## config.mk

```make
export PLATFORM = ihp-sg13g2
export DESIGN_NAME = priority_router
export DESIGN_NICKNAME = d
export VERILOG_FILES = /design/src/rtl/priority_router.sv
export SDC_FILE = /design/constraint.sdc
export NUM_CORES = 1
export LEC_CHECK = 0
export BUFFER_PORTS_ARGS = -buffer_cell sg13g2_buf_2
export CAP_MARGIN = 40
export CORE_AREA = 25 25 184 108
export CTS_CLUSTER_SIZE = 8
export DETAILED_ROUTE_END_ITERATION = 16
export DIE_AREA = 0 0 209 133
export HOLD_SLACK_MARGIN = 0.15
export PLACE_DENSITY = 0.87
export SLEW_MARGIN = 20
export SYNTH_ARGS = -nofsm -noshare
export SYNTH_HDL_FRONTEND = slang
export SYNTH_SLANG_ARGS = --single-unit
```

## constraint.sdc

```tcl
create_clock -name clk -period 4.7 [get_ports clk]
set_input_delay 0.47 -clock clk [delete_from_list [all_inputs] [get_ports clk]]
set_output_delay 0.47 -clock clk [all_outputs]
set_load 0.02 [all_outputs]
```

## src/rtl/priority_router.sv

```systemverilog
// -----------------------------------------------------------------------------
// priority_router
//
// Version-selecting read mux for a multi-version data store. Each of the
// VERSION_NUM storage slots presents a data word, a version tag and a live bit.
// For a lookup at readVersion, the slot returned is the live slot with the
// newest version that is not newer than readVersion. When several slots have
// that same version, the lowest index wins. The result is registered, so a
// request sampled at one rising edge is answered on the outputs after that
// edge. A new request can be accepted on every cycle.
//
// Handshake: readValid qualifies the inputs sampled at a rising edge. outValid
// is high for exactly the cycle after each accepted request. There is no ready
// signal, because the block can always accept a request.
//
// Ports:
//   clk          rising-edge clock
//   rst_n        asynchronous active-low reset; all outputs are forced to 0
//   readValid    lookup request this cycle
//   readVersion  version being read (unsigned)
//   entryValid   bit i set = slot i holds live data
//   versions     slot i tag at  [i*VERSION_WIDTH +: VERSION_WIDTH]
//   dataInputs   slot i data at [i*DATA_WIDTH +: DATA_WIDTH]
//   dataOut      selected data word (registered, 0 on miss)
//   outValid     result for the request of the previous cycle
//   hit          a qualifying slot was found
//   hitIndex     index of the selected slot (0 on miss)
// -----------------------------------------------------------------------------
module priority_router #(
  parameter int DATA_WIDTH    = 32,
  parameter int VERSION_WIDTH = 4,
  parameter int VERSION_NUM   = 4,
  localparam int INDEX_WIDTH  = (VERSION_NUM > 1) ? $clog2(VERSION_NUM) : 1
) (
  input  logic                                 clk,
  input  logic                                 rst_n,
  input  logic                                 readValid,
  input  logic [VERSION_WIDTH-1:0]             readVersion,
  input  logic [VERSION_NUM-1:0]               entryValid,
  input  logic [VERSION_WIDTH*VERSION_NUM-1:0] versions,
  input  logic [DATA_WIDTH*VERSION_NUM-1:0]    dataInputs,
  output logic [DATA_WIDTH-1:0]                dataOut,
  output logic                                 outValid,
  output logic                                 hit,
  output logic [INDEX_WIDTH-1:0]               hitIndex
);

  // Per-slot views of the flattened input buses.
  logic [VERSION_WIDTH-1:0] slot_version [VERSION_NUM];
  logic [DATA_WIDTH-1:0]    slot_data    [VERSION_NUM];
  logic [VERSION_NUM-1:0]   qualify;

  always_comb begin
    for (int i = 0; i < VERSION_NUM; i++) begin
      slot_version[i] = versions[i*VERSION_WIDTH +: VERSION_WIDTH];
      slot_data[i]    = dataInputs[i*DATA_WIDTH +: DATA_WIDTH];
      // The comparison is a plain unsigned one. A small readVersion never
      // wraps around to match large tags.
      qualify[i]      = entryValid[i] && (slot_version[i] <= readVersion);
    end
  end

  // Winner search. A later slot only replaces the current best candidate when
  // its version is strictly greater. This strict test is what makes the lowest
  // index win a tie. The winning data is carried along in the same scan, so it
  // never has to be indexed back out of the array. When no slot qualifies,
  // every winner signal stays 0. That is exactly the value a miss must present.
  logic                     win_found;
  logic [VERSION_WIDTH-1:0] win_version;
  logic [INDEX_WIDTH-1:0]   win_index;
  logic [DATA_WIDTH-1:0]    win_data;

  always_comb begin
    win_found   = 1'b0;
    win_version = '0;
    win_index   = '0;
    win_data    = '0;
    for (int i = 0; i < VERSION_NUM; i++) begin
      if (qualify[i] && (!win_found || (slot_version[i] > win_version))) begin
        win_found   = 1'b1;
        win_version = slot_version[i];
        win_index   = INDEX_WIDTH'(i);
        win_data    = slot_data[i];
      end
    end
  end

  // Output register. An idle cycle clears outValid and hit. On an idle cycle,
  // dataOut and hitIndex keep the last answer, so a consumer that samples late
  // still sees stable data.
  always_ff @(posedge clk or negedge rst_n) begin
    if (!rst_n) begin
      dataOut  <= '0;
      outValid <= 1'b0;
      hit      <= 1'b0;
      hitIndex <= '0;
    end else begin
      outValid <= readValid;
      if (readValid) begin
        hit      <= win_found;
        hitIndex <= win_index;
        dataOut  <= win_data;
      end else begin
        hit      <= 1'b0;
      end
    end
  end

endmodule

```

==> metrics.md, run 1 <==
| Metric | Value |
|---|---|
| Port Buffer Count | `190` |
| Core area | `0.0126 mm^2` |
| # diodes | `0` |
| Clock Latency Late Sink | `0.17 ns` |
| Metal4 wire length | `950 um` |
| Initial antenna violation count | `0` |
| Chip Width | `209 um` |
| Cell count after synthesis | `535` |
| Worst reg2reg setup slack | `4.22 ns` |
| Row count | `21` |
| Drt drc | `0` |
| Hold Path End | `hitIndex[1]` |
| Sequential fraction of the synthesis area | `26.2%` |
| CTS Buf Count | `9` |
| Tap cells | `0` |
| Post-CTS Hold Fix Bufs | `0` |
| P_sw | `0.343 mW` |
| Setup TNS | `0 ns` |
| CTS tree | `done` |
| Largest net degree at the start of global routing | `9` |
| Sw Share | `29.7%` |
| Rel. slew slack | `79.8%` |
| Internal | `0.810 mW` |
| Metal2 wire length | `9980 um` |
| Req. time, crit path | `4.75 ns` |
| Post_cts resized | `0` |
| Mapped cell area | `0.00672 mm^2` |
| Detail Route Metal3 WL | `11800 um` |
| Worst-case clock buffer depth | `2` |
| HP Start | `hitIndex[1]` |
| Final Setup Violations | `0` |
| Final worst slack | `1.11 ns` |
| Worst r2r src | `dataOut[13]` |
| Drt via density | `6.40` |
| Worst slew pin tran | `0.505 ns` |
| Sequential fraction of design power | `45.6%` |
| Antenna-violating nets left | `0` |
| RSZ-0062 raised after global routing | `no` |
| Worst Hold Path Cells | `2` |
| Min Tclk post-route | `3.59 ns` |
| Vias in the first global route | `4845` |
| PwrDens | `135 mW/mm^2` |
| WL/cell | `30.3 um` |
| Gr ovfl total | `0` |
| Clk pin slew, worst setup/hold paths | `0.03 ns` |
| Vias | `4804` |
| Synth warn | `1` |
| Fmax | `279 MHz` |
| Worst min-delay path category | `reg -> reg` |
| Number of max-cap violations | `0` |
| Layout area overhead | `26.6%` |
| Critical path data arrival time | `3.64 ns` |
| Slew Limit Fails | `0` |
| Wirelength, routed | `22700 um` |
| Die area | `0.0278 mm^2` |
| Worst clock skew | `0 ns` |
| Cell variety after synth | `32` |
| First-pass GRT wire length | `33200 um` |
| Hold Violations, Final | `0` |
| FF+latch count, synth | `36` |
| Clock share of power | `20.2%` |
| DR pass1 iterations | `5` |
| Post-layout util | `67.7%` |
| GPL Wtd Cong | `0.615` |
| Worst-path fanout max | `8` |
| H-tree depth | `3` |
| Tcrit/Tclk final | `76.3%` |
| Outcome | `finished clean` |
| Critical path class | `in -> reg` |
| Worst R2R End | `dataOut[13]` |
| Top routing layer used | `Metal5` |
| CP Launch Type | `input port` |
| Avg Cell Area, Syn | `12.6 um^2` |
| Initial Util | `53.5%` |
| Sinks on Clock Net | `36` |
| Die Ht | `133 um` |
| FF-to-FF path depth | `2` |
| GRT Total Usage | `10.4%` |
| # IOs | `191` |
| Root Buffer | `buf_8` |
| Net count, final | `904` |
| Comb pwr share | `34.2%` |
| Pre-CTS WS | `1.05 ns` |
| Max-fanout violation count | `0` |
| Crit end category | `flop` |
| Worst ir drop on vdd | `3.08 mV` |
| Initial DRC Count | `430` |
| Fraction of layout cells with a size suffix above 1 | `28.0%` |
| DPL Wire Length | `19500 um` |
| Syn nets | `690` |
| Total setup buffers inserted after CTS | `0` |
| Static Leak | `315 nW` |
[worst max-delay path: stages]
cell	delay (ns)
buf_2	0.08
buf_1	0.11
nor2b_1	0.09
o21ai_1	0.12
a221oi_1	0.10
o21ai_1	0.33
nor2b_1	0.14
a21oi_1	0.24
buf_1	0.25
mux2_1	0.17
a21oi_1	0.08
a221oi_1	0.43
mux2_2	0.29
a21oi_2	0.15
buf_1	0.20
buf_1	0.22
o21ai_1	0.12
nand3_1	0.05
[metal layers]
| metal | global-route usage, % | up-vias |
|---|---|---|
| Metal2 | 22.0 | 2235 |
| Metal3 | 19.6 | 218 |
| Metal1 | - | 2348 |
| Metal4 | 0.175 | 3 |
| Metal5 | 0 | - |
[power by group through the flow]
stage / clock network [mW] / logic (mW) / registers (mW)
after CTS: 0.236 / 0.387 / 0.525
after global placement: 0 / 0.375 / 0.526
final: 0.233 / 0.394 / 0.525
after floorplan: 0 / 0.209 / 0.559
after global routing: 0.249 / 0.424 / 0.529
after detailed placement: 0 / 0.386 / 0.526
[synthesized netlist by cell type (all sizes together)]
master,instances,area [um^2]
nand4,34,370
nand3,69,626
and4,4,58.1
nor4,1,21.8
o21ai,47,426
a22oi,1,10.8
nand2b,47,437
a221oi,7,102
and2,34,308
nand2,42,305
nor3,5,45.4
nand3b,2,25.4
buf,52,640
nor2,19,138
mux2,6,111
dfrbpq,36,1760
nor2b,16,156
or2,2,18.1
a21oi,49,450
and3,7,88.9
inv,11,61.7
a21o,44,561
[flip-flops by register name, summed over array words and instances, names as in the netlist]
register  flops
hit           1
hitIndex      2
outValid      1
dataOut      32
[worst max path at each step]
stage / slack (ns) / to / start
floorplan: 2.23 / dataOut[10] / readVersion[1]
global placement: 1.36 / dataOut[24] / readVersion[1]
detailed placement: 1.05 / dataOut[7] / readVersion[1]
CTS: 1.22 / dataOut[7] / readVersion[1]
global route: 0.81 / dataOut[7] / readVersion[1]
finish: 1.11 / dataOut[7] / readVersion[1]
[placed cells by master, fill, tap and decap left out, types with 14 or more instances in the layout]
cell / n
buf_2: 190
nand3_1: 69
buf_1: 65
a21oi_1: 48
o21ai_1: 47
nand2b_1: 45
a21o_1: 43
nand2_1: 42
dfrbpq_1: 36
nand4_1: 34
and2_1: 34
nor2_1: 19
inv_1: 14
[stage by stage]
stage                     power (mW)  std cells  hold WS [ns]  cell area, um^2
final                           1.15        751         0.307             8510
after global routing            1.20        751         0.325             8510
after CTS                       1.15        751         0.301             8510
after detailed placement       0.912        738         0.293             8280
after global placement         0.901        738         0.286             8280
after floorplan                0.768        535         0.334             6720
[cells by family (layout without fill, tap and decap cells)]
kind of cell,after synthesis,after routing,synth area share (%)
buf+inv,63,279,10.4
compound gates,148,148,23.0
mux,6,6,1.65
flops,36,36,26.2
simple gates,282,282,38.6
[area by class of cell]
class                   count  area [um^2]
clock buffers               9          212
multi-input cells         436         4260
fillers                   626         4060
clock inverters             4         21.8
inverters                  11         61.7
repair buffers            255         2200
flip-flops and latches     36         1760
Note: power is estimated with default switching activity, not from simulation.
==> inputs of run 2 (changes only) <==
CORE_AREA = 25 25 189 111   (was 25 25 184 108)
DIE_AREA = 0 0 214 136   (was 0 0 209 133)
PLACE_DENSITY = 0.82   (was 0.87)
clock period = 3.4 ns   (was 4.7 ns; I/O delays follow)
==> run 2 against run 1 <==
Effect of this change: core utilization down 4.5 points; critical path type unchanged; global-route usage down 0.22 points; critical endpoint is now dataOut[24]; largest power group unchanged; setup slack worse by 0.77 ns; die area up 4.7%.
==> metrics.md, run 2 (synthesis results as in run 1) <==
| Metric | Value |
|---|---|
| Outcome | `finished clean` |
| Final Setup Violations | `0 (unchanged)` |
| Initial antenna violation count | `0 (unchanged)` |
| Top delay family on crit path | `simple AND/OR/NAND/NOR gates` |
| GRT Total Usage | `10.2% (-0.22 points)` |
| Net count, final | `911 (+0.77%)` |
| Min Tclk post-route | `3.06 ns` |
| Sinks on Clock Net | `36 (unchanged)` |
| Port Buffer Count | `190 (unchanged)` |
| Crit end category | `flop` |
| First-pass GRT wire length | `33400 um (+0.58%)` |
| Row count | `22 (+4.8%)` |
| Req. time, crit path | `3.45 ns (-1.30 ns)` |
| Drt drc | `0 (unchanged)` |
| Fmax | `327 MHz` |
| Wirelength, routed | `23000 um (+0.94%)` |
| Max-fanout violation count | `0 (unchanged)` |
| Post_cts resized | `0 (unchanged)` |
| CP Launch Type | `input port` |
| H-tree depth | `3 (unchanged)` |
| Root Buffer | `buf_8` |
| Most flop-heavy register | `dataOut` |
| Static Leak | `364 nW (+16%)` |
| Fraction of layout cells with a size suffix above 1 | `28.0% (about the same)` |
| Hold Violations, Final | `0 (unchanged)` |
| Max reg flops | `32 (unchanged)` |
| Die area | `0.0291 mm^2 (+4.7%)` |
| Drt via density | `6.36 (-0.61%)` |
| CP dominant cell by count | `buf_1` |
| Tap cells | `0 (unchanged)` |
| Worst min-delay path category | `reg -> reg` |
| Setup TNS | `0 ns (unchanged)` |
| Vias | `4819 (+0.31%)` |
| GPL Wtd Cong | `0.622 (+1.1%)` |
| Worst-case clock buffer depth | `2 (unchanged)` |
| Slew Limit Fails | `0 (unchanged)` |
| CTS tree | `done` |
| Antenna-violating nets left | `0 (unchanged)` |
| PwrDens | `186 mW/mm^2 (+37%)` |
| DR pass1 iterations | `5 (unchanged)` |
| DPL Wire Length | `19800 um (+1.6%)` |
| Layout area overhead | `27.5%` |
| Initial Util | `49.5% (-3.9 points)` |
| Clk pin slew, worst setup/hold paths | `0.03 ns (about the same)` |
| Commonest cells after routing, fill and taps aside | `buf_2, buf_1, nand3_1` |
| Most common cell after layout, fill and taps aside | `buf_2` |
| Clock Latency Late Sink | `0.17 ns (about the same)` |
| Largest net degree at the start of global routing | `9 (unchanged)` |
| Top Registers | `dataOut (32), hitIndex (2)` |
| CTS Buf Count | `9 (unchanged)` |
| Total setup buffers inserted after CTS | `0 (unchanged)` |
| Post-CTS Hold Fix Bufs | `0 (unchanged)` |
| CP Cell Sequence | `buf_2, buf_1, nand2b_1, a22oi_1, o21ai_1, nand3b_1, nor2b_1, a21oi_1, and4_1, nor4_2, a221oi_1, buf_1, buf_1, buf_1, buf_1, a21o_1, nand4_1, nand3_1` |
| Chip Width | `214 um (+2.4%)` |
| RSZ-0062 raised after global routing | `no` |
| WL/cell | `30.3 um (about the same)` |
| Critical-path top delay cell | `a21oi_1` |
| Slowest stage delay, CP | `0.24 ns (-0.19 ns)` |
| Worst slew pin tran | `0.256 ns (-0.249 ns)` |
| Core area | `0.0136 mm^2 (+7.9%)` |
| Number of max-cap violations | `0 (unchanged)` |
| Post-layout util | `63.2% (-4.5 points)` |
| Worst ir drop on vdd | `3.29 mV (+6.7%)` |
| Die Ht | `136 um (+2.3%)` |
| Initial DRC Count | `463 (+7.7%)` |
| Vias in the first global route | `4778 (-1.4%)` |
| Critical path class | `in -> reg` |
| Tcrit/Tclk final | `90.0%` |
| Gr ovfl total | `0 (unchanged)` |
| Critical path data arrival time | `3.11 ns (-0.53 ns)` |
| Worst clock skew | `0 ns (unchanged)` |
| WP buf/inv | `6 (+1)` |
| # diodes | `0 (unchanged)` |
| Rel. slew slack | `89.8% (+9.9 points)` |
| # IOs | `191 (unchanged)` |
| Worst-path fanout max | `8 (unchanged)` |
[run 2: path summary, 6_finish.rpt]
path,from,slack (ns),cells past startpoint,endpoint
worst max-delay path,readVersion[2],0.34,18,dataOut[24]
worst min-delay path,hitIndex[0],0.31,2,hitIndex[0]
worst max register to register,dataOut[13],2.94,2,dataOut[13]
min in group asynchronous,rst_n,0.41,1,dataOut[8]
worst min register to register,hitIndex[0],0.31,2,hitIndex[0]
max in group asynchronous,rst_n,2.43,3,dataOut[31]
[run 2: power breakdown]
group / internal [mW] / switching (mW) / total, mW
clock network: 0.198 / 0.122 / 0.320
registers: 0.691 / 0.0344 / 0.726
logic: 0.235 / 0.315 / 0.550
total: 1.12 / 0.472 / 1.60
[run 2: layout make-up]
cell class                      count  area, um^2
Clock buffer                        9         212
Clock inverter                      4        21.8
Fill cell                         745        5000
Inverter                           11        61.7
Multi-Input combinational cell    436        4260
Sequential cell                    36        1760
Timing Repair Buffer              262        2260
[run 2: stage by stage]
stage | total power, mW | instance area (um^2) | worst slack (ns) | instances | hold WS (ns)
after floorplan | 1.06 | 6720 | 1.06 | 535 | 0.334
final | 1.60 | 8570 | 0.339 | 758 | 0.306
after global routing | 1.67 | 8570 | 0.161 | 758 | 0.310
after detailed placement | 1.27 | 8340 | 0.271 | 745 | 0.294
after global placement | 1.25 | 8340 | 0.465 | 745 | 0.291
after CTS | 1.59 | 8570 | 0.442 | 758 | 0.302
[run 2: tightest hold or removal path, delay by kind of cell, from the launching register on]
family	cells	cell delay, ns
AO/OA/AOI/OAI	1	0.03
flip-flops	1	0.18
AND/OR/NAND/NOR	1	0.06
[run 2: metal layers]
metal	vias up	GRT usage, %	wire, um
Metal2	2216	22.7	10500
Metal5	-	0	103
Metal4	12	0.0783	1030
Metal1	2359	-	-
Metal3	232	18.4	11300
==> inputs of run 3 (changes only) <==
CORE_AREA = 25 25 129 158   (was 25 25 189 111)
DIE_AREA = 0 0 154 183   (was 0 0 214 136)
==> run 3 against run 2 <==
Effect of this change: maximum frequency is 10% higher; first-iteration DRC count shrank 38%; register-to-register slack about the same; wire length fell by 8.3%; clock power fell by 37%; count of clock-buffer cells in the layout did not move; non-clock buffer count fell by 8; cell area fell by 1.7%; total power decreased by 8.9%; critical endpoint is now dataOut[31]; highest routed layer unchanged.
==> metrics.md, run 3 (synthesis results as in run 1) <==
| Metric | Value |
|---|---|
| Outcome | `finished clean` |
| GPL Wtd Cong | `0.614 (-1.2%)` |
| CTS tree | `done` |
| Most common cell after layout, fill and taps aside | `buf_2` |
| Row count | `34 (+55%)` |
| DR pass1 iterations | `5 (unchanged)` |
| Final Setup Violations | `0 (unchanged)` |
| First-pass GRT wire length | `30600 um (-8.3%)` |
| P_sw | `0.432 mW (-8.5%)` |
| Max reg flops | `32 (unchanged)` |
| Setup TNS | `0 ns (unchanged)` |
| Initial antenna violation count | `0 (unchanged)` |
| Vias | `4658 (-3.3%)` |
| Initial DRC Count | `286 (-38%)` |
| Net count, final | `903 (-0.88%)` |
| Top routing layer used | `Metal5` |
| Min Tclk post-route | `2.78 ns (-0.285 ns)` |
| Clk pin slew, worst setup/hold paths | `0.04 ns (about the same)` |
| Chip Width | `154 um (-28%)` |
| Initial Util | `50.7% (+1.2 points)` |
| Fmax | `360 MHz (+10%)` |
| Critical path data arrival time | `2.88 ns (-0.23 ns)` |
| Tap cells | `0 (unchanged)` |
| CP Cell Sequence | `buf_2, buf_1, inv_2, a221oi_1, o21ai_1, a21oi_1, nand2_1, and3_1, mux2_1, nor4_2, a221oi_1, buf_1, buf_1, buf_1, a21oi_1, a21o_1, nand4_1, nand3_1` |
| GRT Total Usage | `9.70% (-0.48 points)` |
| Max-fanout violation count | `0 (unchanged)` |
| Worst slew pin tran | `0.350 ns (+0.0943 ns)` |
| Commonest cells after routing, fill and taps aside | `buf_2, nand3_1, buf_1` |
| Gr ovfl total | `0 (unchanged)` |
| Largest net degree at the start of global routing | `9 (unchanged)` |
| RSZ-0062 raised after global routing | `no` |
| Req. time, crit path | `3.50 ns (+0.05 ns)` |
| Rel. slew slack | `86.0% (-3.8 points)` |
| Die Ht | `183 um (+35%)` |
| Worst-case clock buffer depth | `2 (unchanged)` |
| Slew Limit Fails | `0 (unchanged)` |
| Fraction of layout cells with a size suffix above 1 | `28.5% (+0.56 points)` |
| Sw Share | `29.7% (+0.14 points)` |
| Root Buffer | `buf_4` |
| Core area | `0.0133 mm^2 (-2.3%)` |
| H-tree depth | `3 (unchanged)` |
| PwrDens | `172 mW/mm^2 (-7.4%)` |
| CP dominant cell by count | `buf_1` |
| Clock Latency Late Sink | `0.22 ns (+0.05 ns)` |
| Post-route insts no fill | `750 (-1.1%)` |
| CP Launch Type | `input port` |
| Fillers | `766 (+2.8%)` |
| Sinks on Clock Net | `36 (unchanged)` |
| Detail Route Metal3 WL | `8910 um (-21%)` |
| Tcrit/Tclk final | `81.6% (-8.4 points)` |
| Critical path class | `in -> reg` |
| Total setup buffers inserted after CTS | `0 (unchanged)` |
| # IOs | `191 (unchanged)` |
| Post-CTS Hold Fix Bufs | `0 (unchanged)` |
| Post-layout util | `63.6% (+0.40 points)` |
| Die area | `0.0282 mm^2 (-3.2%)` |
| CTS Buf Count | `9 (unchanged)` |
| Top Registers | `dataOut (32), hitIndex (2)` |
| WL/cell | `28.1 um (-7.3%)` |
| DPL Wire Length | `18300 um (-8.0%)` |
| Most flop-heavy register | `dataOut` |
| Placed cells | `737 (-1.1%)` |
| # diodes | `0 (unchanged)` |
| Crit end category | `flop` |
| Layout area overhead | `25.4%` |
| Drt via density | `6.21 (-2.3%)` |
| Critical-path top delay cell | `a21oi_1` |
| Number of max-cap violations | `0 (unchanged)` |
| Multi-input logic area | `0.00426 mm^2 (unchanged)` |
| Static Leak | `342 nW (-6.1%)` |
| Worst-path fanout max | `8 (unchanged)` |
| Vias in the first global route | `4418 (-7.5%)` |
| Hold Violations, Final | `0 (unchanged)` |
| Slowest stage delay, CP | `0.32 ns (+0.08 ns)` |
| Internal | `1.02 mW (-9.1%)` |
| Worst min-delay path category | `reg -> reg` |
| Hold Slack | `0.303 ns (-0.00271 ns)` |
| WP buf/inv | `6 (unchanged)` |
| Metal4 wire length | `1330 um (+30%)` |
| Port Buffer Count | `190 (unchanged)` |
| Comb pwr share | `36.7% (+2.2 points)` |
| Metal2 wire length | `10800 um (+2.9%)` |
| Clock share of power | `13.8% (-6.2 points)` |
| Worst clock skew | `0 ns (unchanged)` |
| Wirelength, routed | `21000 um (-8.3%)` |
| Antenna-violating nets left | `0 (unchanged)` |
| Sequential fraction of design power | `49.5% (+4.0 points)` |
| Flip-flop and latch area | `0.00176 mm^2 (unchanged)` |
| Top delay family on crit path | `compound AO/OA/AOI/OAI gates` |
| Post_cts resized | `0 (unchanged)` |
| Worst ir drop on vdd | `2.79 mV (-15%)` |
| Drt drc | `0 (unchanged)` |
run 3: power by group through the flow:
stage / Sequential (mW) / Clock (mW) / Combinational, mW
after floorplan: 0.772 / 0 / 0.290
after global placement: 0.722 / 0 / 0.520
after detailed placement: 0.726 / 0 / 0.529
after CTS: 0.720 / 0.205 / 0.532
after global routing: 0.726 / 0.220 / 0.580
final: 0.720 / 0.201 / 0.533
run 3: path summary, 6_finish.rpt:
| kind | startpoint | to | slack, ns | depth (start not counted) |
|---|---|---|---|---|
| max | readVersion[2] | dataOut[31] | 0.62 | 18 |
| min | hitIndex[0] | hitIndex[0] | 0.30 | 2 |
| max reg2reg | dataOut[22] | dataOut[22] | 2.95 | 2 |
| min reg2reg | hitIndex[0] | hitIndex[0] | 0.30 | 2 |
| max in group asynchronous | rst_n | dataOut[8] | 2.11 | 5 |
| min in group asynchronous | rst_n | dataOut[31] | 0.34 | 1 |
run 3: layout make-up:
type / instances / area share (%)
clock inverter: 4 / 0.258
timing repair buffer: 254 / 26.0
clock buffer: 9 / 1.55
multi-input combinational: 436 / 50.5
inverter: 11 / 0.732
sequential: 36 / 20.9
run 3: worst register-to-register path, stage by stage (launching register included):
cell      delay [ns]
dfrbpq_1        0.18
nand2b_1        0.04
nand3_1         0.09
run 3: per-stage QoR:
step	area, um^2	setup slack, ns	power [mW]
final	8430	0.625	1.45
after floorplan	6720	1.06	1.06
after detailed placement	8280	0.465	1.26
after global placement	8280	0.588	1.24
after CTS	8430	0.697	1.46
after global routing	8430	0.456	1.53
run 3: per-layer routing:
layer	up-vias	track usage, %
Metal1	2343	-
Metal2	2115	25.2
Metal5	-	0
Metal4	4	0.919
Metal3	196	14.1
